File: src/rtl/i4001_rom_arbiter.sv
// +----------------------------------------------------------------------+
// | i4001_rom_arbiter: shares one single-port RAM between i4001 fetches  |
// | (strict priority) and a request/ack host port. Revision: 1.0         |
// +----------------------------------------------------------------------+
`default_nettype none

module i4001_rom_arbiter #(
  parameter int ADDR_W    = 12,
  parameter int ROM_CHIPS = 16
) (
  input  logic              sysclk,
  input  logic              poc_n,
  input  logic              fetch_req,
  input  logic [ADDR_W-1:0] fetch_addr,
  output logic [7:0]        rom_data,
  input  logic              host_req,
  input  logic              host_we,
  input  logic [ADDR_W-1:0] host_addr,
  input  logic [7:0]        host_wdata,
  output logic              host_ack,
  output logic              host_err,
  output logic [7:0]        host_rdata,
  input  logic              wp,
  output logic              mem_en,
  output logic              mem_we,
  output logic [ADDR_W-1:0] mem_addr,
  output logic [7:0]        mem_wdata,
  input  logic [7:0]        mem_rdata
);

  typedef enum logic [1:0] {
    ST_IDLE   = 2'd0,
    ST_ISSUE  = 2'd1,
    ST_RDWAIT = 2'd2,
    ST_ACK    = 2'd3
  } state_t;

  state_t r_state;
  logic   r_prev_ack;
  logic   r_fetch_d;

  logic   w_chip_oob;
  logic   w_reject;
  logic   w_host_go;

  // Chip number is everything above the 8-bit in-chip byte offset.
  assign w_chip_oob = (32'(host_addr[ADDR_W-1:8]) >= 32'(ROM_CHIPS));
  assign w_reject   = w_chip_oob | (host_we & wp);
  assign w_host_go  = (r_state == ST_ISSUE) & host_req & ~fetch_req & ~w_reject;

  always_comb begin
    mem_en    = poc_n & (fetch_req | w_host_go);
    mem_we    = poc_n & w_host_go & host_we;
    mem_addr  = fetch_req ? fetch_addr : host_addr;
    mem_wdata = host_wdata;
  end

  always_ff @(posedge sysclk or negedge poc_n) begin
    if (!poc_n) begin
      r_state    <= ST_IDLE;
      r_prev_ack <= 1'b0;
      r_fetch_d  <= 1'b0;
      rom_data   <= 8'h00;
      host_rdata <= 8'h00;
      host_ack   <= 1'b0;
      host_err   <= 1'b0;
    end else begin
      r_fetch_d  <= fetch_req;
      r_prev_ack <= (r_state == ST_ACK);
      host_ack   <= 1'b0;
      if (r_fetch_d) begin
        rom_data <= mem_rdata;
      end

      case (r_state)
        ST_IDLE: begin
          // One dead cycle after ACK keeps a still-held request from re-granting.
          if (host_req && !r_prev_ack) begin
            r_state <= ST_ISSUE;
          end
        end
        ST_ISSUE: begin
          if (!host_req) begin
            r_state <= ST_IDLE;
          end else if (fetch_req) begin
            r_state <= ST_ISSUE;
          end else if (w_reject) begin
            r_state  <= ST_ACK;
            host_ack <= 1'b1;
            host_err <= 1'b1;
          end else if (host_we) begin
            r_state  <= ST_ACK;
            host_ack <= 1'b1;
            host_err <= 1'b0;
          end else begin
            r_state <= ST_RDWAIT;
          end
        end
        ST_RDWAIT: begin
          host_rdata <= mem_rdata;
          r_state    <= ST_ACK;
          host_ack   <= 1'b1;
          host_err   <= 1'b0;
        end
        ST_ACK: begin
          r_state  <= ST_IDLE;
          host_err <= 1'b0;
        end
        default: begin
          r_state <= ST_IDLE;
        end
      endcase
    end
  end

endmodule

`default_nettype wire

File: config.mk
export PLATFORM = ihp-sg13g2
export DESIGN_NAME = i4001_rom_arbiter
export DESIGN_NICKNAME = d
export VERILOG_FILES = /design/src/rtl/i4001_rom_arbiter.sv
export SDC_FILE = /design/constraint.sdc
export NUM_CORES = 1
export LEC_CHECK = 0
export BUFFER_PORTS_ARGS = -buffer_cell sg13g2_buf_2
export CORE_AREA = 22 22 94 97
export CTS_CLUSTER_SIZE = 7
export DETAILED_ROUTE_END_ITERATION = 10
export DIE_AREA = 0 0 116 119
export PLACE_DENSITY = 0.88
export SLEW_MARGIN = 20
export SYNTH_ARGS = -nofsm -noshare
export SYNTH_HDL_FRONTEND = slang
export SYNTH_SLANG_ARGS = --single-unit
File: constraint.sdc
create_clock -name sysclk -period 0.8 [get_ports sysclk]
set_input_delay 0.12 -clock sysclk [delete_from_list [all_inputs] [get_ports sysclk]]
set_output_delay 0.12 -clock sysclk [all_outputs]
set_load 0.02 [all_outputs]
File: ihp-sg13g2_excerpts/config.mk
# From ihp-sg13g2/config.mk (excerpt)
# The design's config.mk overrides what is set with ?=.
export DONT_USE_CELLS += \
sg13g2_lgcp_1 \
sg13g2_sighold \
sg13g2_slgcp_1 \
sg13g2_dfrbp_2
export MIN_ROUTING_LAYER    ?= Metal2
export MAX_ROUTING_LAYER    ?= Metal5
File: ihp-sg13g2_excerpts/tech.lef
# From ihp-sg13g2/lef/sg13g2_tech.lef (excerpt)
LAYER Metal2
  TYPE ROUTING ;
  DIRECTION VERTICAL ;
  PITCH 0.48 ;
  WIDTH 0.20 ;
END Metal2
LAYER Metal3
  TYPE ROUTING ;
  DIRECTION HORIZONTAL ;
  PITCH 0.42 ;
  WIDTH 0.20 ;
END Metal3
LAYER Metal4
  TYPE ROUTING ;
  DIRECTION VERTICAL ;
  PITCH 0.48 ;
  WIDTH 0.20 ;
END Metal4
LAYER Metal5
  TYPE ROUTING ;
  DIRECTION HORIZONTAL ;
  PITCH 0.42 ;
  WIDTH 0.20 ;
END Metal5
# From ihp-sg13g2/lef/sg13g2_stdcell.lef (excerpt)
SITE CoreSite
  CLASS CORE ;
  SIZE 0.48 BY 3.78 ;
END CoreSite
File: ihp-sg13g2_excerpts/setRC.tcl
# From ihp-sg13g2/setRC.tcl (excerpt)
# kohm/um and pF/um, for estimates until the routed wires are extracted.
set_layer_rc -layer Metal2 -resistance 2.53519E-03 -capacitance 1.69121E-04
set_layer_rc -layer Metal3 -resistance 1.54329E-03 -capacitance 1.82832E-04
set_layer_rc -layer Metal4 -resistance 6.31424E-04 -capacitance 1.66454E-04
set_layer_rc -layer Metal5 -resistance 6.84051E-04 -capacitance 8.57431E-05
set_wire_rc -signal -resistance 2.07259E-03 -capacitance 1.73072E-04
set_wire_rc -clock -resistance 2.48603E-03 -capacitance 1.44812E-04
File: ihp-sg13g2_excerpts/cells.lib
/* Parts of the Liberty data used for synthesis and timing (excerpt, values as in the source).
   Cells: for some kinds of gate, the type with the most instances after synthesis of run 1. Some
   cells of the worst setup path after layout of run 1 are included. Delay tables are given for some
   arcs of that path, cut to the rows and columns near its slews and loads. The other tables are
   samples, cut to their first index points. Everything else is left out. */
/* ihp-sg13g2/lib/sg13g2_stdcell_typ_1p20V_25C.lib */
library (sg13g2_stdcell_typ_1p20V_25C) {
  delay_model : table_lookup;
  capacitive_load_unit (1,pf);
  leakage_power_unit : "1pW";
  time_unit : "1ns";
  voltage_unit : "1V";
  nom_temperature : 25;
  nom_voltage : 1.2;
  operating_conditions (sg13g2_stdcell_typ_1p20V_25C) {
    process : 1;
    temperature : 25;
    voltage : 1.2;
  }
  lu_table_template (TIMING_DELAY_7x7ds1) {
    variable_1 : input_net_transition;
    variable_2 : total_output_net_capacitance;
  }
  power_lut_template (passive_POWER_7x1ds1) {
    variable_1 : input_transition_time;
  }
  cell (sg13g2_buf_1) {
    area : 7.2576;
    cell_leakage_power : 110.317;
    pin (X) {
      direction : "output";
      function : "A";
    }
    pin (A) {
      direction : "input";
      capacitance : 0.00226339;
    }
  }
  cell (sg13g2_buf_2) {
    area : 9.072;
    pin (X) {
      direction : "output";
      function : "A";
      timing () {
        related_pin : "A";
        timing_sense : positive_unate;
        timing_type : combinational;
        cell_rise (TIMING_DELAY_7x7ds1) {
          index_1 ("0.0186, 0.0966");
          index_2 ("0.001, 0.0468, 0.078");
          values ( \
            "0.0560683, 0.126202, 0.169967", \
            "0.0935084, 0.164723, 0.20844" \
          );
        }
      }
    }
    pin (A) {
      direction : "input";
      capacitance : 0.00261926;
    }
  }
  cell (sg13g2_dfrbpq_1) {
    area : 48.9888;
    cell_leakage_power : 510.516;
    pin (Q) {
      direction : "output";
      function : "IQ";
    }
    pin (CLK) {
      direction : "input";
      capacitance : 0.00276968;
      internal_power () {
        rise_power (passive_POWER_7x1ds1) {
          index_1 ("0.0186, 0.0966, 0.174");
          values ( \
            "0.0110468, 0.0106605, 0.0106869" \
          );
        }
      }
    }
    pin (D) {
      direction : "input";
      capacitance : 0.00141962;
    }
    pin (RESET_B) {
      direction : "input";
      capacitance : 0.00508666;
    }
    ff (IQ,IQN) {
      clear : "RESET_B'";
      clocked_on : "CLK";
      next_state : "D";
    }
  }
  cell (sg13g2_dfrbpq_2) {
    area : 50.8032;
    pin (Q) {
      direction : "output";
      function : "IQ";
      timing () {
        related_pin : "CLK";
        timing_sense : non_unate;
        timing_type : rising_edge;
        cell_fall (TIMING_DELAY_7x7ds1) {
          index_1 ("0.0186, 0.0966");
          index_2 ("0.001, 0.0468, 0.078");
          values ( \
            "0.166796, 0.229169, 0.264228", \
            "0.204373, 0.266674, 0.301771" \
          );
        }
      }
    }
    pin (CLK) {
      direction : "input";
      capacitance : 0.00277906;
    }
    pin (D) {
      direction : "input";
      capacitance : 0.00142328;
    }
    pin (RESET_B) {
      direction : "input";
      capacitance : 0.00513072;
    }
    ff (IQ,IQN) {
      clear : "RESET_B'";
      clocked_on : "CLK";
      next_state : "D";
    }
  }
  cell (sg13g2_mux2_1) {
    area : 18.144;
    cell_leakage_power : 246.339;
    pin (X) {
      direction : "output";
      function : "(!S*A0)+(S*A1)";
    }
    pin (A0) {
      direction : "input";
      capacitance : 0.00278055;
    }
    pin (A1) {
      direction : "input";
      capacitance : 0.00288461;
    }
    pin (S) {
      direction : "input";
      capacitance : 0.00505031;
    }
  }
  cell (sg13g2_nand3b_1) {
    area : 12.7008;
    pin (Y) {
      direction : "output";
      function : "!(!A_N*B*C)";
      timing () {
        related_pin : "A_N";
        timing_sense : positive_unate;
        timing_type : combinational;
        cell_fall (TIMING_DELAY_7x7ds1) {
          index_1 ("0.0186, 0.0966");
          index_2 ("0.001, 0.0234");
          values ( \
            "0.0761481, 0.214057", \
            "0.107709, 0.245637" \
          );
        }
      }
    }
    pin (A_N) {
      direction : "input";
      capacitance : 0.00222256;
    }
    pin (B) {
      direction : "input";
      capacitance : 0.00297309;
    }
    pin (C) {
      direction : "input";
      capacitance : 0.00298984;
    }
  }
  cell (sg13g2_nor2b_1) {
    area : 9.072;
    cell_leakage_power : 130.258;
    pin (Y) {
      direction : "output";
      function : "!(A+!B_N)";
    }
    pin (A) {
      direction : "input";
      capacitance : 0.00292348;
    }
    pin (B_N) {
      direction : "input";
      capacitance : 0.00226593;
    }
  }
  cell (sg13g2_nor3_2) {
    area : 16.3296;
    pin (Y) {
      direction : "output";
      function : "!(A+B+C)";
      timing () {
        related_pin : "C";
        timing_sense : negative_unate;
        timing_type : combinational;
        cell_rise (TIMING_DELAY_7x7ds1) {
          index_1 ("0.0186, 0.0966");
          index_2 ("0.001, 0.0468");
          values ( \
            "0.0462979, 0.253526", \
            "0.0695274, 0.282839" \
          );
        }
      }
    }
    pin (A) {
      direction : "input";
      capacitance : 0.00575969;
    }
    pin (B) {
      direction : "input";
      capacitance : 0.0057518;
    }
    pin (C) {
      direction : "input";
      capacitance : 0.00557185;
    }
  }
  cell (sg13g2_o21ai_1) {
    area : 9.072;
    cell_leakage_power : 126.64;
    pin (Y) {
      direction : "output";
      function : "!((A1+A2)*B1)";
    }
    pin (A1) {
      direction : "input";
      capacitance : 0.00337155;
    }
    pin (A2) {
      direction : "input";
      capacitance : 0.0033406;
    }
    pin (B1) {
      direction : "input";
      capacitance : 0.00320963;
    }
  }
}
; ---- Use of the excerpt's cells after synthesis of run 1
[synth_cell_usage]
columns = cell_type, n, area_um2
row1 = mux2_1, 29, 526.2
row2 = dfrbpq_1, 22, 1077.8
row3 = buf_1, 8, 58.1
row4 = nor2b_1, 3, 27.2
row5 = o21ai_1, 3, 27.2
row6 = nor3_2, 1, 16.3
row7 = nand3b_1, 1, 12.7
row8 = buf_2, 1, 9.1
row9 = types not in the excerpt (10), 14, 145.2
row10 = all cells, 82, 1899.7

; ---- Cell delays on the worst setup path of the routed design of run 1
; Loads are pin plus wire capacitance. Wire resistance can move a delay away from a plain table lookup.
[layout_path_start]
path_kind = reg-to-output
launch_clk_at_ns = 0.1884
[layout_path_arcs]
columns = cell_type, arc, edges, wire_delay_in_ns, input_slew_ns, fanout, output_load_pF, cell_delay_ns
row1 = dfrbpq_2, CLK -> Q, rise -> fall, 0.0000, 0.0425, 2, 0.0057, 0.1847
row2 = nand3b_1, A_N -> Y, fall -> fall, 0.0000, 0.0236, 3, 0.0122, 0.1467
row3 = nand2b_1, A_N -> Y, fall -> fall, 0.0002, 0.1225, 2, 0.0103, 0.1418
row4 = nor3_2, C -> Y, fall -> rise, 0.0001, 0.0758, 1, 0.0035, 0.0751
row5 = buf_2, A -> X, rise -> rise, 0.0000, 0.0674, 1, 0.0244, 0.1154
[layout_path_end]
arrival_ns = 0.8528
required_time_ns = 0.6800
path_slack_ns = -0.1728

==> results.rst, run 1 <==
.. list-table::
   :header-rows: 1

   * - Metric
     - Value
   * - Result of the run
     - finished with violations
   * - Violations in the final reports
     - setup timing
   * - Switch share
     - 23.8%
   * - Area of the core
     - 5140 sq um
   * - DRC
     - 0
   * - TritonCTS Buffers
     - 5
   * - Layout area overhead
     - 40.2%
   * - Total routing resource utilization after global routing
     - 5.27%
   * - Cell chosen for the clock root
     - sg13g2_buf_4
   * - Routing layer with the top usage in global route
     - Metal2
   * - Clock input transition at the sequential cells of the worst setup and hold paths
     - 0.04 ns
   * - WL/cell
     - 31.6 microns
   * - Final WS setup
     - -0.173 ns
   * - Pre-antenna DRT Iters
     - 4
   * - Global Route Metal4 Usage
     - 0%
   * - Later-pin clock latency in the skew report
     - 0.19 ns
   * - Maximum buffer depth of the clock tree
     - 2
   * - Final design area excluding fillers
     - 2660 sq um
   * - Global-route wire length before repair
     - 7500 microns
   * - Reported net switching power
     - 0.863 mW
   * - Sum of overflow across all layers after global routing
     - 0
   * - Number of diodes added for antenna fixing
     - 0
   * - Maximum number of pins on one net before global-route repair
     - 9
   * - Drt via density
     - 5.28
   * - Detailed placement HPWL
     - 4240 microns
   * - Via Count
     - 844
   * - Count of nets after finishing
     - 206
   * - Total power draw
     - 3.63 mW
   * - Initial DRC Count
     - 39
   * - Max Fanout on Critical Path
     - 3
   * - Tapcells
     - 0
   * - Combinational family with the most area after synthesis
     - multiplexers
   * - Floorplan row count
     - 19
   * - Instance area after placement
     - 2520 sq um
   * - Share of total power in combinational logic
     - 30.4%
   * - Count of yosys warnings during synthesis
     - 1
   * - Worst Setup Path Type
     - reg2out
   * - Synthesized-area fraction occupied by and/or/nand/nor cells
     - 6.21%
   * - Maximum level of the CTS H-tree
     - 2
   * - Hold-fix buffers at CTS
     - 0
   * - Syn Inst Count
     - 82
   * - P_leak
     - 176 nW
   * - Fillers
     - 284
   * - Total area of multi-input combinational cells
     - 693 sq um
   * - Syn_nets
     - 128
   * - Routed Metal4 length
     - 35 microns
   * - Max cap viols
     - 0
   * - Kind of launch point of the worst setup path
     - flop
   * - Cell area after synthesis
     - 1900 sq um
   * - I/O Pins
     - 86
   * - Post-route fraction of the period consumed by the critical path
     - 122%
   * - Power density over cell area
     - 1360 nW/um^2
   * - Post-synthesis cell type count
     - 18
   * - Peak supply drop
     - 6.54 mV
   * - Share of final-layout standard cells stronger than drive strength 1
     - 54.4%
   * - Routed wire length
     - 5050 microns
   * - Core occupancy in the finished layout
     - 51.9%
   * - Non-filler cells, final
     - 160
   * - Int Pwr
     - 2.77 mW
   * - Post-placement cell count
     - 148
   * - Global Route Metal3 Usage
     - 9.16%
   * - Max-fanout violation count
     - 0
   * - Sequential cell area fraction in the yosys report
     - 56.7%
   * - Number of endpoints failing setup at the final stage
     - 2
   * - Multiplexer share of the synthesized area
     - 27.7%
   * - Setup Skew
     - 0.00366 ns
   * - Post-route Metal2 wirelength
     - 2400 microns
   * - Die Outline Area
     - 13800 sq um
   * - Metal3 WL
     - 2610 microns
   * - DRT antenna net count
     - 0
   * - Slew at the pin with the worst max-slew slack
     - 0.244 ns
   * - GR Util Metal2
     - 12.3%
   * - Total negative slack
     - -0.325 ns
   * - Maximum operating frequency
     - 1.03 GHz
   * - Vias in the first global route
     - 954
   * - Clk sinks
     - 22
   * - Post-synthesis compound-gate area fraction
     - 2.20%
   * - Antenna violations before repair
     - 0
   * - Final period demand of the worst path
     - 0.973 ns
   * - Routability congestion estimate from global placement
     - 0.649
   * - Worst path arrival time
     - 0.85 ns
   * - Starting utilization of the core area
     - 37.0%
   * - Sequential cell area
     - 1080 sq um
   * - CP Data Required Time
     - 0.68 ns
   * - Clock share of power
     - 12.9%
   * - Horizontal die dimension
     - 116 microns
   * - Critical path capture point type
     - output pin
   * - Proportion of power drawn by flip-flops and latches
     - 56.7%
   * - Flip-flop and latch count after synthesis
     - 22
   * - Parity-gate share of the synthesized area counting xor and xnor cells
     - 0%
   * - Average footprint of a synthesized cell
     - 23.2 sq um
   * - Worst max-slew margin expressed relative to the limit
     - 90.3%
   * - Port Buffer Count
     - 69
   * - Path class of the lowest-slack min-delay path
     - in2reg
   * - CTS tree
     - built
   * - Hold Vio Cnt, Final
     - 0
   * - Count of final max-slew check failures
     - 0
   * - Die boundary height
     - 119 microns
   * - Unrepaired setup endpoints after global routing
     - true
-- state kept, by name, indices dropped and copies added (netlist names) --
name	count
host_rdata	8
rom_data	8
r_state	2
host_ack	1
host_err	1
r_fetch_d	1
r_prev_ack	1
-- cell type report --
| class | count | area share (%) |
|---|---|---|
| Sequential cell | 22 | 40.6 |
| Timing Repair Buffer | 83 | 29.6 |
| Multi-Input combinational cell | 45 | 26.0 |
| Clock buffer | 5 | 2.72 |
| Inverter | 3 | 0.681 |
| Clock inverter | 2 | 0.409 |
-- stage by stage --
stage / hold WS (ns) / setup slack (ns)
3_3_place_gp: 0.240 / 0.0571
6_report: 0.0888 / -0.173
5_1_grt: 0.0775 / -0.232
4_1_cts: 0.0841 / -0.173
2_1_floorplan: 0.152 / 0.0120
3_5_place_dp: 0.240 / 0.00249
-- Yosys cell counts, drive strengths merged --
| cell | count | area [sq um] |
|---|---|---|
| mux2 | 29 | 526 |
| dfrbpq | 22 | 1080 |
| buf | 12 | 120 |
| nor2b | 4 | 39.9 |
| inv | 3 | 16.3 |
| o21ai | 3 | 27.2 |
| nand2 | 2 | 14.5 |
| a221oi | 1 | 14.5 |
| and2 | 1 | 9.07 |
| nand2b | 1 | 9.07 |
| nand3 | 1 | 9.07 |
| nand3b | 1 | 12.7 |
| nor2 | 1 | 7.26 |
| nor3 | 1 | 16.3 |
-- repair_timing --
| item | 4_1_cts | 5_1_grt |
|---|---|---|
| pin swaps | 1 | 0 |
| gates cloned | 0 | 0 |
| endpoints found under the setup margin | 2 | 11 |
| resized for setup | 4 | 3 |
| setup buffers | 7 | 2 |
-- metal layers --
metal	up-vias	share of wire, %
Metal5	-	0
Metal4	0	0.69
Metal3	10	52
Metal2	385	48
Metal1	449	-
-- cells by family after synthesis --
group	Yosys count
mux	29
flops	22
buf+inv	15
simple gates	12
compound gates	4
-- power groups by stage --
stage	logic, mW	clock network [mW]	registers, mW
CTS	1.10	0.484	2.07
floorplan	0.445	0	2.23
finish	1.10	0.468	2.06
global route	1.19	0.537	2.09
detailed placement	1.03	0	2.10
global placement	1.00	0	2.08
-- cell usage in the layout, fill, tap and decap left out, types with 2 or more instances in the layout --
cell	n
sg13g2_nand2_2	2
sg13g2_buf_8	3
sg13g2_buf_2	71
sg13g2_dfrbpq_1	20
sg13g2_nor2b_1	3
sg13g2_inv_1	4
sg13g2_buf_4	6
sg13g2_mux2_1	29
sg13g2_dfrbpq_2	2
sg13g2_o21ai_1	3
sg13g2_buf_1	8
-- worst max-delay path, cell delays in order (launching register included) --
cell,delay [ns]
sg13g2_dfrbpq_2,0.18
sg13g2_nand3b_1,0.15
sg13g2_nand2b_1,0.14
sg13g2_nor3_2,0.08
sg13g2_buf_2,0.12
-- worst paths after layout --
kind	from	to	slack, ns	depth (start not counted)
max in group asynchronous	poc_n	r_prev_ack	0.36	3
worst min register to register	rom_data[6]	rom_data[6]	0.32	1
min in group asynchronous	poc_n	r_fetch_d	0.16	1
worst max register to register	r_state[1]	host_ack	0.04	5
worst min-delay path	fetch_req	r_fetch_d	0.09	1
worst max-delay path	r_state[1]	mem_we	-0.17	4
Power figures use the tool's default switching activity.
==> run 2, diff against run 1 <==
--- a/config.mk
+++ b/config.mk
@@ -6,11 +6,11 @@
 export NUM_CORES = 1
 export LEC_CHECK = 0
 export BUFFER_PORTS_ARGS = -buffer_cell sg13g2_buf_2
-export CORE_AREA = 22 22 94 97
+export CORE_AREA = 22 22 88 91
 export CTS_CLUSTER_SIZE = 7
 export DETAILED_ROUTE_END_ITERATION = 10
-export DIE_AREA = 0 0 116 119
-export PLACE_DENSITY = 0.88
+export DIE_AREA = 0 0 110 113
+export PLACE_DENSITY = 0.95
 export SLEW_MARGIN = 20
 export SYNTH_ARGS = -nofsm -noshare
 export SYNTH_HDL_FRONTEND = slang
==> constraint.sdc (replaced) <==
create_clock -name sysclk -period 1.2 [get_ports sysclk]
set_input_delay 0.18 -clock sysclk [delete_from_list [all_inputs] [get_ports sysclk]]
set_output_delay 0.18 -clock sysclk [all_outputs]
set_load 0.02 [all_outputs]
==> run 2 against run 1 <==
Net effect:
- global-route usage up 0.18 points
- largest cell class unchanged
- register-to-register slack gained 0.35 ns
- the flow now finishes without violations
- clock power decreased by 50%
- sequential share of layout area grew 2.2 points
- highest routed layer unchanged
- die area is 10% lower
- flip-flop and latch count is the same
- critical path depth unchanged
- largest power group unchanged
==> results.rst, run 2 (same netlist as run 1, synthesis figures left out) <==
.. list-table::
   :header-rows: 1

   * - Metric
     - Value
   * - Hold Worst Slack
     - 0.180 ns
   * - CTS tree
     - built
   * - Detailed placement HPWL
     - 4110 microns
   * - Horizontal die dimension
     - 110 microns
   * - Max Fanout on Critical Path
     - 6
   * - Unrepaired setup endpoints after global routing
     - false
   * - Clock input transition at the sequential cells of the worst setup and hold paths
     - 0.06 ns
   * - Top library cells by usage in the layout, fill and taps aside
     - sg13g2_buf_2, sg13g2_mux2_1, sg13g2_dfrbpq_1
   * - Critical path capture point type
     - output pin
   * - Sequential cell area
     - 1080 sq um
   * - Hold-fix buffers at CTS
     - 0
   * - Hold Vio Cnt, Final
     - 0
   * - Count of nets after finishing
     - 199
   * - Instance area after placement
     - 2450 sq um
   * - Biggest registers after layout
     - host_rdata: 8 flops, rom_data: 8 flops, r_state: 2 flops
   * - Critical Path Max Stage Delay
     - 0.23 ns
   * - Peak supply drop
     - 2.18 mV
   * - Floorplan row count
     - 18
   * - DRT antenna net count
     - 0
   * - Global-route wire length before repair
     - 6790 microns
   * - Fillers
     - 243
   * - Worst Setup Path Type
     - reg2out
   * - Number of endpoints failing setup at the final stage
     - 0
   * - Vias in the first global route
     - 903
   * - Post-CTS sizing
     - 0
   * - Post-placement cell count
     - 145
   * - P_leak
     - 139 nW
   * - WL/cell
     - 31.2 microns
   * - Result of the run
     - completed
   * - Worst max-slew margin expressed relative to the limit
     - 91.2%
   * - Later-pin clock latency in the skew report
     - 0.19 ns
   * - Via Count
     - 796
   * - Total routing resource utilization after global routing
     - 5.45%
   * - Core occupancy in the finished layout
     - 56.2%
   * - Starting utilization of the core area
     - 42.5%
   * - Worst path arrival time
     - 0.92 ns
   * - CP Data Required Time
     - 1.02 ns
   * - Die Outline Area
     - 12400 sq um
   * - Max-fanout violation count
     - 0
   * - TritonCTS Buffers
     - 5
   * - Non-filler cells, final
     - 153
   * - Sum of overflow across all layers after global routing
     - 0
   * - Total area of multi-input combinational cells
     - 686 sq um
   * - Chain of cells forming the critical path
     - nand3b_1, nand2b_1, nor3_2, buf_2
   * - Layout area overhead
     - 32.5%
   * - Power density over cell area
     - 899 nW/um^2
   * - Crit path max-delay cell type
     - sg13g2_dfrbpq_1
   * - I/O Pins
     - 86
   * - Maximum number of pins on one net before global-route repair
     - 9
   * - Die boundary height
     - 113 microns
   * - Final design area excluding fillers
     - 2520 sq um
   * - Max cap viols
     - 0
   * - Area of the core
     - 4470 sq um
   * - Drt via density
     - 5.20
   * - Pre-CTS WS
     - 0.268 ns
   * - Total power draw
     - 2.26 mW
   * - Final WS setup
     - 0.0964 ns
   * - Cell chosen for the clock root
     - sg13g2_buf_2
   * - Maximum level of the CTS H-tree
     - 2
   * - Setup Skew
     - 0.00432 ns
   * - Maximum buffer depth of the clock tree
     - 2
   * - Post-route fraction of the period consumed by the critical path
     - 92.0%
   * - Routability congestion estimate from global placement
     - 0.669
   * - Kind of launch point of the worst setup path
     - flop
   * - Slew at the pin with the worst max-slew slack
     - 0.222 ns
   * - Routed wire length
     - 4770 microns
   * - Final period demand of the worst path
     - 1.10 ns
   * - Clk sinks
     - 22
   * - Count of buffers added by post-CTS timing repair for setup
     - 0
   * - Path class of the lowest-slack min-delay path
     - in2reg
   * - Pre-antenna DRT Iters
     - 4
   * - Total negative slack
     - 0 ns
   * - Tapcells
     - 0
   * - Initial DRC Count
     - 28
   * - Share of final-layout standard cells stronger than drive strength 1
     - 51.0%
   * - Antenna violations before repair
     - 0
   * - Commonest non-fill, non-tap cell in the layout
     - sg13g2_buf_2
   * - Port Buffer Count
     - 69
   * - Count of final max-slew check failures
     - 0
   * - DRC
     - 0
   * - Maximum operating frequency
     - 0.906 GHz
   * - Number of diodes added for antenna fixing
     - 0
==> run 2: layout make-up <==
type	count	share of cell area, %
clock buffer	5	1.80
clock inverter	2	0.433
multi-input combinational	45	27.3
timing repair buffer	76	27.0
sequential	22	42.8
inverter	3	0.649
==> run 2: layer usage <==
metal	global-route usage [%]	up-vias	wire (microns)
Metal1	-	434	-
Metal2	12.1	348	2180
Metal3	9.80	14	2540
Metal4	0.202	0	44
Metal5	0	-	0
==> run 2: power by group <==
part | internal [mW] | total [mW] | switching (mW)
Clock | 0.0882 | 0.235 | 0.147
Combinational | 0.333 | 0.647 | 0.314
Sequential | 1.29 | 1.38 | 0.0857
==> run 2: worst paths after layout <==
kind	start	endpoint	slack, ns	cells past startpoint
min	mem_rdata[2]	host_rdata[2]	0.18	2
max	r_state[1]	mem_we	0.1	4
min reg2reg	r_state[0]	r_prev_ack	0.31	1
min in group asynchronous	poc_n	host_ack	0.38	2
max reg2reg	r_state[1]	host_rdata[3]	0.39	3
max in group asynchronous	poc_n	host_rdata[0]	0.56	3
==> run 2: worst max-delay path: cells and delay by family (launching register included) <==
kind | cells | cell delay [ns]
and+or+nand+nor | 3 | 0.37
DFF | 1 | 0.23
buffers and inverters | 1 | 0.12
